==> config.mk <==
export PLATFORM = ihp-sg13g2
export DESIGN_NAME = clk_div_multi
export DESIGN_NICKNAME = d
export VERILOG_FILES = /design/src/rtl/clk_div_multi.sv
export SDC_FILE = /design/constraint.sdc
export NUM_CORES = 1
export LEC_CHECK = 0
export BUFFER_PORTS_ARGS = -buffer_cell sg13g2_buf_1
export CORE_MARGIN = 20
export CORE_UTILIZATION = 40
export CTS_BUF_LIST = sg13g2_buf_4
export DETAILED_ROUTE_END_ITERATION = 10
export PLACE_DENSITY = 0.67
export SYNTH_ARGS = -nofsm -noshare
export SYNTH_HDL_FRONTEND = slang
export SYNTH_SLANG_ARGS = --single-unit
==> constraint.sdc <==
create_clock -name clk -period 2.99 [get_ports clk]
set_input_delay 0.1495 -clock clk [delete_from_list [all_inputs] [get_ports clk]]
set_output_delay 0.1495 -clock clk [all_outputs]
set_load 0.01 [all_outputs]
==> src/rtl/clk_div_multi.sv <==
// clk_div_multi: per-channel tick strobe and square wave, registered one clk after the counting edge.
// cfg_ready drops while the target channel holds an unapplied divisor; CLKDIV_SYNC_EN adds the sync input.
module clk_div_multi #(
    parameter int N_CH    = 4,
    parameter int CNT_W   = 24,
    parameter int DIV_RST = 524288
) (
    input  logic             clk,
    input  logic             rst,
    input  logic [N_CH-1:0]  en,
    input  logic             cfg_valid,
    output logic             cfg_ready,
    input  logic [3:0]       cfg_ch,
    input  logic [CNT_W-1:0] cfg_div,
    output logic             cfg_err,
    output logic [N_CH-1:0]  pend,
    output logic [N_CH-1:0]  tick,
    output logic [N_CH-1:0]  sq
`ifdef CLKDIV_SYNC_EN
    ,
    input  logic             sync
`endif
);

    localparam logic [CNT_W-1:0] DIV_INIT = CNT_W'(DIV_RST);
    localparam logic [CNT_W-1:0] ONE      = CNT_W'(1);
    localparam logic [CNT_W-1:0] TWO      = CNT_W'(2);

    logic [CNT_W-1:0] cnt      [N_CH];
    logic [CNT_W-1:0] div      [N_CH];
    logic [CNT_W-1:0] div_pend [N_CH];

    logic [15:0]     pend_ext;
    logic            ch_bad;
    logic            div_bad;
    logic            cfg_acc;
    logic            cfg_wr;
    logic            restart_all;
    logic [N_CH-1:0] wr_sel;
    logic [N_CH-1:0] wrap;

`ifdef CLKDIV_SYNC_EN
    assign restart_all = sync;
`else
    assign restart_all = 1'b0;
`endif

    // Out-of-range channels are always ready so a bad write is accepted and flagged, never stalled.
    always_comb begin
        pend_ext           = '0;
        pend_ext[N_CH-1:0] = pend;
    end

    assign ch_bad    = (32'(cfg_ch) >= 32'(N_CH));
    assign div_bad   = (cfg_div < TWO);
    assign cfg_ready = ch_bad | ~pend_ext[cfg_ch];
    assign cfg_acc   = cfg_valid & cfg_ready;
    assign cfg_wr    = cfg_acc & ~ch_bad & ~div_bad;

    always_comb begin
        wr_sel = '0;
        wrap   = '0;
        for (int i = 0; i < N_CH; i++) begin
            wr_sel[i] = cfg_wr & (32'(cfg_ch) == 32'(i));
            wrap[i]   = (cnt[i] == div[i] - ONE);
        end
    end

    always_ff @(posedge clk) begin
        if (rst) begin
            cfg_err <= 1'b0;
            pend    <= '0;
            tick    <= '0;
            sq      <= '0;
            for (int i = 0; i < N_CH; i++) begin
                cnt[i]      <= '0;
                div[i]      <= DIV_INIT;
                div_pend[i] <= DIV_INIT;
            end
        end else begin
            cfg_err <= cfg_acc & (ch_bad | div_bad);
            for (int i = 0; i < N_CH; i++) begin
                if (restart_all || !en[i]) begin
                    cnt[i]  <= '0;
                    tick[i] <= 1'b0;
                    sq[i]   <= 1'b0;
                end else if (wrap[i]) begin
                    cnt[i]  <= '0;
                    tick[i] <= 1'b1;
                    sq[i]   <= 1'b0;
                end else begin
                    cnt[i]  <= cnt[i] + ONE;
                    tick[i] <= 1'b0;
                    sq[i]   <= ((cnt[i] + ONE) >= (div[i] >> 1));
                end
                // Divisor only changes when the count restarts, so a period is never cut short.
                if (pend[i] && (restart_all || !en[i] || wrap[i])) begin
                    div[i]  <= div_pend[i];
                    pend[i] <= 1'b0;
                end
                if (wr_sel[i]) begin
                    div_pend[i] <= cfg_div;
                    pend[i]     <= 1'b1;
                end
            end
        end
    end

endmodule

==> ihp-sg13g2_excerpts/config.mk <==
# Some lines of ihp-sg13g2/config.mk
# The design's config.mk overrides what is set with ?=.
export DONT_USE_CELLS += \
sg13g2_lgcp_1 \
sg13g2_sighold \
sg13g2_slgcp_1 \
sg13g2_dfrbp_2
export IO_PLACER_V ?= Metal2
export IO_PLACER_H ?= Metal3
export MIN_ROUTING_LAYER    ?= Metal2
export MAX_ROUTING_LAYER    ?= Metal5
==> ihp-sg13g2_excerpts/tech.lef <==
# Some lines of ihp-sg13g2/lef/sg13g2_tech.lef
LAYER Metal2
  TYPE ROUTING ;
  DIRECTION VERTICAL ;
  PITCH 0.48 ;
  WIDTH 0.20 ;
END Metal2
LAYER Metal3
  TYPE ROUTING ;
  DIRECTION HORIZONTAL ;
  PITCH 0.42 ;
  WIDTH 0.20 ;
END Metal3
LAYER Metal4
  TYPE ROUTING ;
  DIRECTION VERTICAL ;
  PITCH 0.48 ;
  WIDTH 0.20 ;
END Metal4
LAYER Metal5
  TYPE ROUTING ;
  DIRECTION HORIZONTAL ;
  PITCH 0.42 ;
  WIDTH 0.20 ;
END Metal5
# Some lines of ihp-sg13g2/lef/sg13g2_stdcell.lef
SITE CoreSite
  CLASS CORE ;
  SIZE 0.48 BY 3.78 ;
END CoreSite
==> ihp-sg13g2_excerpts/setRC.tcl <==
# Some lines of ihp-sg13g2/setRC.tcl
# kohm/um and pF/um, for estimates until the routed wires are extracted.
set_layer_rc -layer Metal2 -resistance 2.53519E-03 -capacitance 1.69121E-04
set_layer_rc -layer Metal3 -resistance 1.54329E-03 -capacitance 1.82832E-04
set_layer_rc -layer Metal4 -resistance 6.31424E-04 -capacitance 1.66454E-04
set_layer_rc -layer Metal5 -resistance 6.84051E-04 -capacitance 8.57431E-05
set_wire_rc -signal -resistance 2.07259E-03 -capacitance 1.73072E-04
set_wire_rc -clock -resistance 2.48603E-03 -capacitance 1.44812E-04
==> ihp-sg13g2_excerpts/cells.lib <==
/* Excerpt of the cell library that the flow read, with its values unchanged. Cells: for some kinds
   of gate, the type with the most instances after synthesis. It also covers part of the worst setup
   path after synthesis. Delay tables are given for some arcs of that path, cut to the rows and
   columns near its slews and loads. Of an arc's conditions, only those that set its delay on the
   path are kept. Further tables are examples, with their first few index points only. Everything
   else is left out. */
/* ihp-sg13g2/lib/sg13g2_stdcell_typ_1p20V_25C.lib */
library (sg13g2_stdcell_typ_1p20V_25C) {
  delay_model : table_lookup;
  capacitive_load_unit (1,pf);
  leakage_power_unit : "1pW";
  time_unit : "1ns";
  voltage_unit : "1V";
  nom_temperature : 25;
  nom_voltage : 1.2;
  operating_conditions (sg13g2_stdcell_typ_1p20V_25C) {
    process : 1;
    temperature : 25;
    voltage : 1.2;
  }
  power_lut_template (POWER_7x7ds1) {
    variable_1 : input_transition_time;
    variable_2 : total_output_net_capacitance;
  }
  lu_table_template (TIMING_DELAY_7x7ds1) {
    variable_1 : input_net_transition;
    variable_2 : total_output_net_capacitance;
  }
  power_lut_template (passive_POWER_7x1ds1) {
    variable_1 : input_transition_time;
  }
  cell (sg13g2_a21oi_2) {
    area : 14.5152;
    pin (Y) {
      direction : "output";
      function : "!((A1*A2)+B1)";
      timing () {
        related_pin : "A2";
        timing_sense : negative_unate;
        timing_type : combinational;
        cell_rise (TIMING_DELAY_7x7ds1) {
          index_1 ("0.0186, 0.0966");
          index_2 ("0.001, 0.0468, 0.078");
          values ( \
            "0.0509954, 0.185723, 0.276053", \
            "0.0785486, 0.218856, 0.309313" \
          );
        }
      }
    }
    pin (A1) {
      direction : "input";
      capacitance : 0.00581304;
    }
    pin (A2) {
      direction : "input";
      capacitance : 0.00608028;
    }
    pin (B1) {
      direction : "input";
      capacitance : 0.00564011;
    }
  }
  cell (sg13g2_buf_1) {
    area : 7.2576;
    cell_leakage_power : 110.317;
    pin (X) {
      direction : "output";
      function : "A";
      internal_power () {
        related_pin : "A";
        rise_power (POWER_7x7ds1) {
          index_1 ("0.0186, 0.0966, 0.174");
          index_2 ("0.001, 0.0234");
          values ( \
            "0.00571442, 0.00612442", \
            "0.00544305, 0.00577911", \
            "0.00548104, 0.00572757" \
          );
        }
      }
    }
    pin (A) {
      direction : "input";
      capacitance : 0.00226339;
    }
  }
  cell (sg13g2_buf_2) {
    area : 9.072;
    pin (X) {
      direction : "output";
      function : "A";
      timing () {
        related_pin : "A";
        timing_sense : positive_unate;
        timing_type : combinational;
        cell_fall (TIMING_DELAY_7x7ds1) {
          index_1 ("0.0186, 0.0966, 0.174");
          index_2 ("0.001, 0.0468");
          values ( \
            "0.0610477, 0.122568", \
            "0.0973287, 0.160149", \
            "0.121182, 0.185907" \
          );
        }
      }
    }
    pin (A) {
      direction : "input";
      capacitance : 0.00261926;
    }
  }
  cell (sg13g2_dfrbpq_1) {
    area : 48.9888;
    cell_leakage_power : 510.516;
    pin (Q) {
      direction : "output";
      function : "IQ";
    }
    pin (CLK) {
      direction : "input";
      capacitance : 0.00276968;
      internal_power () {
        rise_power (passive_POWER_7x1ds1) {
          index_1 ("0.0186, 0.0966");
          values ( \
            "0.0110468, 0.0106605" \
          );
        }
      }
    }
    pin (D) {
      direction : "input";
      capacitance : 0.00141962;
    }
    pin (RESET_B) {
      direction : "input";
      capacitance : 0.00508666;
    }
    ff (IQ,IQN) {
      clear : "RESET_B'";
      clocked_on : "CLK";
      next_state : "D";
    }
  }
  cell (sg13g2_inv_1) {
    area : 5.4432;
    cell_leakage_power : 63.0032;
    pin (Y) {
      direction : "output";
      function : "!(A)";
    }
    pin (A) {
      direction : "input";
      capacitance : 0.00286745;
    }
  }
  cell (sg13g2_mux2_1) {
    area : 18.144;
    pin (X) {
      direction : "output";
      function : "(!S*A0)+(S*A1)";
      timing () {
        related_pin : "S";
        timing_sense : positive_unate;
        timing_type : combinational;
        when : "(!A0 * A1)";
        cell_rise (TIMING_DELAY_7x7ds1) {
          index_1 ("0.0186, 0.0966");
          index_2 ("0.001, 0.0234");
          values ( \
            "0.0808728, 0.150152", \
            "0.113414, 0.183284" \
          );
        }
      }
    }
    pin (A0) {
      direction : "input";
      capacitance : 0.00278055;
    }
    pin (A1) {
      direction : "input";
      capacitance : 0.00288461;
    }
    pin (S) {
      direction : "input";
      capacitance : 0.00505031;
    }
  }
  cell (sg13g2_nor2_1) {
    area : 7.2576;
    cell_leakage_power : 82.9235;
    pin (Y) {
      direction : "output";
      function : "!(A+B)";
    }
    pin (A) {
      direction : "input";
      capacitance : 0.00304068;
    }
    pin (B) {
      direction : "input";
      capacitance : 0.00291906;
    }
  }
  cell (sg13g2_nor2b_2) {
    area : 12.7008;
    pin (Y) {
      direction : "output";
      function : "!(A+!B_N)";
      timing () {
        related_pin : "B_N";
        timing_sense : positive_unate;
        timing_type : combinational;
        cell_rise (TIMING_DELAY_7x7ds1) {
          index_1 ("0.0186, 0.0966, 0.174");
          index_2 ("0.001, 0.0468, 0.078");
          values ( \
            "0.0785573, 0.213982, 0.30378", \
            "0.116584, 0.252127, 0.34221", \
            "0.14183, 0.278166, 0.368214" \
          );
        }
      }
    }
    pin (A) {
      direction : "input";
      capacitance : 0.00567165;
    }
    pin (B_N) {
      direction : "input";
      capacitance : 0.00268047;
    }
  }
}
The excerpt's cells in the synthesized netlist
Instances and area: dfrbpq_1 (number 301, total area 14745.6 um2); buf_1 (number 225, total area 1633.0 um2); nor2_1 (number 211, total area 1531.4 um2); inv_1 (number 190, total area 1034.2 um2); mux2_1 (number 100, total area 1814.4 um2); buf_2 (number 74, total area 671.3 um2); a21oi_2 (number 13, total area 188.7 um2); nor2b_2 (number 2, total area 25.4 um2); other types (30) (number 1391, total area 14982.1 um2); all cells (number 2507, total area 36626.0 um2).

Worst setup path after synthesis, arc by arc
Ideal clock, no wire load.

Path type: register to register. Clock arrival at the launching flip-flop: 0.0000 ns.

Arcs: dfrbpq_1 (timing arc CLK to Q, edges rise to fall, slew at the input 0.0000 ns, fanout 1, output load 0.0084 pF, cell delay 0.1635 ns, output arrival 0.1635 ns); buf_8 (timing arc A to X, edges fall to fall, slew at the input 0.0358 ns, fanout 5, output load 0.0188 pF, cell delay 0.0775 ns, output arrival 0.2410 ns); nor4_2 (timing arc A to Y, edges fall to rise, slew at the input 0.0233 ns, fanout 5, output load 0.0175 pF, cell delay 0.2120 ns, output arrival 0.4530 ns); nand4_1 (timing arc A to Y, edges rise to fall, slew at the input 0.2068 ns, fanout 1, output load 0.0036 pF, cell delay 0.1309 ns, output arrival 0.5840 ns); buf_4 (timing arc A to X, edges fall to fall, slew at the input 0.1058 ns, fanout 5, output load 0.0161 pF, cell delay 0.1134 ns, output arrival 0.6974 ns); or4_1 (timing arc B to X, edges fall to fall, slew at the input 0.0303 ns, fanout 1, output load 0.0036 pF, cell delay 0.1952 ns, output arrival 0.8926 ns); buf_4 (timing arc A to X, edges fall to fall, slew at the input 0.0438 ns, fanout 4, output load 0.0135 pF, cell delay 0.0833 ns, output arrival 0.9758 ns); nor4_2 (timing arc D to Y, edges fall to rise, slew at the input 0.0263 ns, fanout 2, output load 0.0057 pF, cell delay 0.0933 ns, output arrival 1.0692 ns); nor2b_2 (timing arc B_N to Y, edges rise to rise, slew at the input 0.1134 ns, fanout 3, output load 0.0086 pF, cell delay 0.1445 ns, output arrival 1.2136 ns); nor2b_2 (timing arc B_N to Y, edges rise to rise, slew at the input 0.0617 ns, fanout 2, output load 0.0102 pF, cell delay 0.1268 ns, output arrival 1.3404 ns); mux2_1 (timing arc S to X, edges rise to rise, slew at the input 0.0656 ns, fanout 1, output load 0.0032 pF, cell delay 0.1072 ns, output arrival 1.4476 ns); a22oi_1 (timing arc A2 to Y, edges rise to fall, slew at the input 0.0337 ns, fanout 1, output load 0.0026 pF, cell delay 0.0610 ns, output arrival 1.5086 ns); or4_1 (timing arc A to X, edges fall to fall, slew at the input 0.0478 ns, fanout 1, output load 0.0026 pF, cell delay 0.2022 ns, output arrival 1.7108 ns); buf_2 (timing arc A to X, edges fall to fall, slew at the input 0.0408 ns, fanout 3, output load 0.0117 pF, cell delay 0.0858 ns, output arrival 1.7966 ns); a21oi_2 (timing arc A2 to Y, edges fall to rise, slew at the input 0.0319 ns, fanout 2, output load 0.0126 pF, cell delay 0.0900 ns, output arrival 1.8866 ns); buf_8 (timing arc A to X, edges rise to rise, slew at the input 0.0807 ns, fanout 10, output load 0.0707 pF, cell delay 0.1136 ns, output arrival 2.0002 ns); mux2_1 (timing arc S to X, edges rise to fall, slew at the input 0.0502 ns, fanout 1, output load 0.0022 pF, cell delay 0.1558 ns, output arrival 2.1560 ns); or2_1 (timing arc B to X, edges fall to fall, slew at the input 0.0354 ns, fanout 1, output load 0.0014 pF, cell delay 0.0941 ns, output arrival 2.2501 ns).

Arrival time: 2.2501 ns. Required time: 2.8707 ns. Path slack: 0.6206 ns.

==> results.txt <==
----------------------------------------------------
[Outcome]
  Outcome ... completed

[Setup path]
  Classification of the worst setup path ... flip-flop to flip-flop
  Required time worst endpoint ... 3.29 ns
  Setup crit end kind ... flip-flop
  CP Data Arrival Time ... 3.11 ns
  Worst reg-to-reg setup slack ... 0.18 ns
  Maximum fanout encountered on the critical timing path ... 8
  Critical Path Start Type ... flip-flop

[Timing]
  Total negative slack ... 0 ns
  Setup-violating endpoint count in the final report ... 0
  Final critical-path setup slack ... 0.181 ns
  Max-slew violations ... 0
  Clock tree skew after final layout ... 0.0305 ns
  Timing-limited maximum frequency ... 356 MHz
  Final worst-path cycle share ... 0.940
  Tightest Pin Transition ... 0.498 ns
  Worst slew margin relative to its limit ... 0.801
  Final hold violation count ... 0
  Max-fanout violation count ... 0
  Setup repair after global routing missed its margin ... no
  Final worst path period need ... 2.81 ns

[Layout]
  Total inserted antenna cells ... 0
  Share of the core filled with cells ... 0.429
  Sequential cell area ... 14700 um^2
  Number of cells in the finished layout apart from fillers ... 2793
  Ratio of cells with drive above 1 in the final layout ... 0.0537
  Area taken by multi-input logic gates ... 17800 um^2
  Layout filler cell count ... 5566
  Synth-to-layout area growth ... 5.85%
  Count of nets after finishing ... 2794

[Route]
  First-pass detailed-route iteration total ... 4
  Vias per cell ... 5.93
  DR DRC count ... 0
  Avg WL per Cell ... 23.8 um
  Number of antenna-violating nets in the routed design ... 0
  Total Routed Length ... 66.4 mm
  Via count ... 16.6k
  Number of DRC markers in iteration 0 ... 919

[Clocking]
  Clock net sink count ... 301
  Worst-skew pair later-pin latency ... 0.44 ns
  Clock-pin slew reported for the worst setup and hold paths after clock tree synthesis ... 0.05 ns
  Max Root-Sink Buffers ... 3
  Clock tree root driver cell ... sg13g2_buf_4
  H-tree depth ... 3
  Number of buffers created by CTS ... 63
  TritonCTS clock tree ... done

[Global route]
  GRT Residual Overflow ... 0
  Gr busiest metal ... Metal2
  Via count of the first global-routing pass ... 16.1k
  Global router's overall resource usage ... 0.0720
  Metal3 track demand over resource in global routing ... 0.109
  Antenna violations before repair ... 0
  Largest net degree at the start of global routing ... 9
  Global routing usage on Metal2 ... 0.185
  First-pass GRT wire length ... 104 mm
  Grt Metal4 use ... 0.00184

[Yosys]
  Post-synthesis sequential area ratio ... 0.403
  Portion of synthesized cell area occupied by the leading cell type ... 0.403
  Top-count cell post-synth ... sg13g2_dfrbpq_1
  Most used standard cells in the synthesized netlist ... 301 x sg13g2_dfrbpq_1, 225 x sg13g2_buf_1, 211 x sg13g2_nor2_1
  Average cell area after synthesis ... 14.6 um^2
  Area leader, netlist ... sg13g2_dfrbpq_1
  Flops & latches, synth ... 301
  Cell variety after synth ... 38
  Yosys warning total ... 1
  Top cells by area in the synthesized netlist ... sg13g2_dfrbpq_1 40%, sg13g2_mux2_1 5.0%, sg13g2_xnor2_1 4.9%
  Number of instances in the synthesized netlist ... 2507
  Prevailing post-synth register cell ... sg13g2_dfrbpq_1
  Mapped Area ... 36600 um^2

[Hold path]
  Class of the tightest hold or removal check ... input port to flip-flop

[Placed design]
  Final Wtd Congestion ... 0.472
  HPWL after detailed placement ... 51.5 mm
  Count of port buffers added during placement ... 48
  Total instance count after detailed placement ... 2666
  Worst slack at placement ... 0.133 ns

[Floorplan]
  Die Ht ... 343 um
  Area of the core region ... 90300 um^2
  Rows ... 79
  Die Footprint ... 117000 um^2
  Starting Density ... 0.406
  # Taps ... 0
  Overall die width ... 343 um
  IO Count ... 49

[Power]
  PD cells ... 195 nW/um^2
  Worst-case vdd ir drop ... 3410 uV
  Static leakage ... 3350 nW

[Flow run]
  Number of max-cap violations ... 0

----------------------------------------------------
## final timing paths
path,startpoint,end,cells after the start
hold / removal,cfg_valid,cfg_err$_SDFF_PP0_,3
setup / recovery,div[3][1]$_SDFFCE_PN0P_,div[3][14]$_SDFFCE_PN0P_,14
hold reg to reg,div_pend[2][5]$_SDFFCE_PN0P_,div[2][5]$_SDFFCE_PN0P_,2
setup reg to reg,div[3][1]$_SDFFCE_PN0P_,div[3][14]$_SDFFCE_PN0P_,14
## area by class of cell
cell class	instances	area share
Multi-Input combinational cell	1678	0.458
Inverter	190	0.0267
Tie cell	301	0.0563
Timing Repair Buffer	224	0.0483
Clock inverter	34	0.00594
Clock buffer	65	0.0243
Sequential cell	301	0.380
## sequential cells by signal, indices dropped and copies added, names as in the netlist
signal	cells
cnt	96
div	96
div_pend	96
pend	4
sq	4
tick	4
cfg_err	1
## layout by cell type, fill, tap and decap left out, types with 20 or more instances in the layout
master and count:
sg13g2_inv_1 207, sg13g2_tiehi 301, sg13g2_nand2_2 21, sg13g2_buf_1 191, sg13g2_xor2_1 50, sg13g2_nand4_1 35
sg13g2_a21oi_1 138, sg13g2_buf_4 65, sg13g2_nor2b_1 125, sg13g2_dfrbpq_1 301, sg13g2_a221oi_1 31, sg13g2_o21ai_1 144
sg13g2_nor4_1 43, sg13g2_nor3_1 64, sg13g2_dlygate4sd3_1 20, sg13g2_a22oi_1 129, sg13g2_nand2b_1 73, sg13g2_mux2_1 100
sg13g2_xnor2_1 123, sg13g2_or2_1 30, sg13g2_nor2_1 211, sg13g2_nand2_1 127, sg13g2_nand3b_1 20, sg13g2_a21o_1 32
sg13g2_and2_1 43, sg13g2_nand3_1 53
## routing by layer
metal | wire length, um | share of wire
Metal5 | 136 | 0.0020
Metal2 | 36900 | 0.56
Metal3 | 27000 | 0.41
Metal4 | 2320 | 0.035
## metrics by stage
stage	power [mW]	cell area, um^2	hold slack [ns]
6_report	7.54	38800	0.0451
5_1_grt	7.77	38800	0.00118
4_1_cts	7.57	38600	0.00169
3_5_place_dp	5.71	37200	0.291
3_3_place_gp	5.71	37200	0.286
2_1_floorplan	5.65	38800	0.236
## power breakdown
group | total [mW] | internal, mW | switching [mW]
clock network | 1.89 | 0.849 | 1.03
registers | 5.45 | 5.44 | 0.0126
logic | 0.209 | 0.0557 | 0.153
total | 7.54 | 6.34 | 1.20
## repair_timing
item                                    in CTS  in global routing
hold buffers                                13                  7
hold endpoints to repair                    19                 14
resized for setup                            0                  1
endpoints found under the setup margin       0                 28
setup buffers                                0                  8
## worst max-delay path, stage by stage (launching register included)
cell             delay, ns
sg13g2_dfrbpq_1       0.25
sg13g2_or4_1          0.30
sg13g2_or4_1          0.27
sg13g2_nor4_2         0.22
sg13g2_nand3_1        0.25
sg13g2_or4_1          0.24
sg13g2_o21ai_1        0.05
sg13g2_a22oi_1        0.09
sg13g2_or4_1          0.23
sg13g2_nor3_2         0.12
sg13g2_o21ai_1        0.10
sg13g2_buf_2          0.12
sg13g2_buf_1          0.18
sg13g2_mux2_1         0.17
sg13g2_nor2b_1        0.10
## cells by family (layout without fill, tap and decap cells)
kind of cell           count (synthesis)  after routing  synth area share
buffers and inverters                527            513             0.113
AO/OA/AOI/OAI                        487            487             0.137
multiplexers                         101            101            0.0506
other                                  1            301          0.000198
flip-flops                           301            301             0.403
AND/OR/NAND/NOR                      917            917             0.229
XOR/XNOR                             173            173            0.0686
Note: power is estimated with default switching activity, not from simulation.
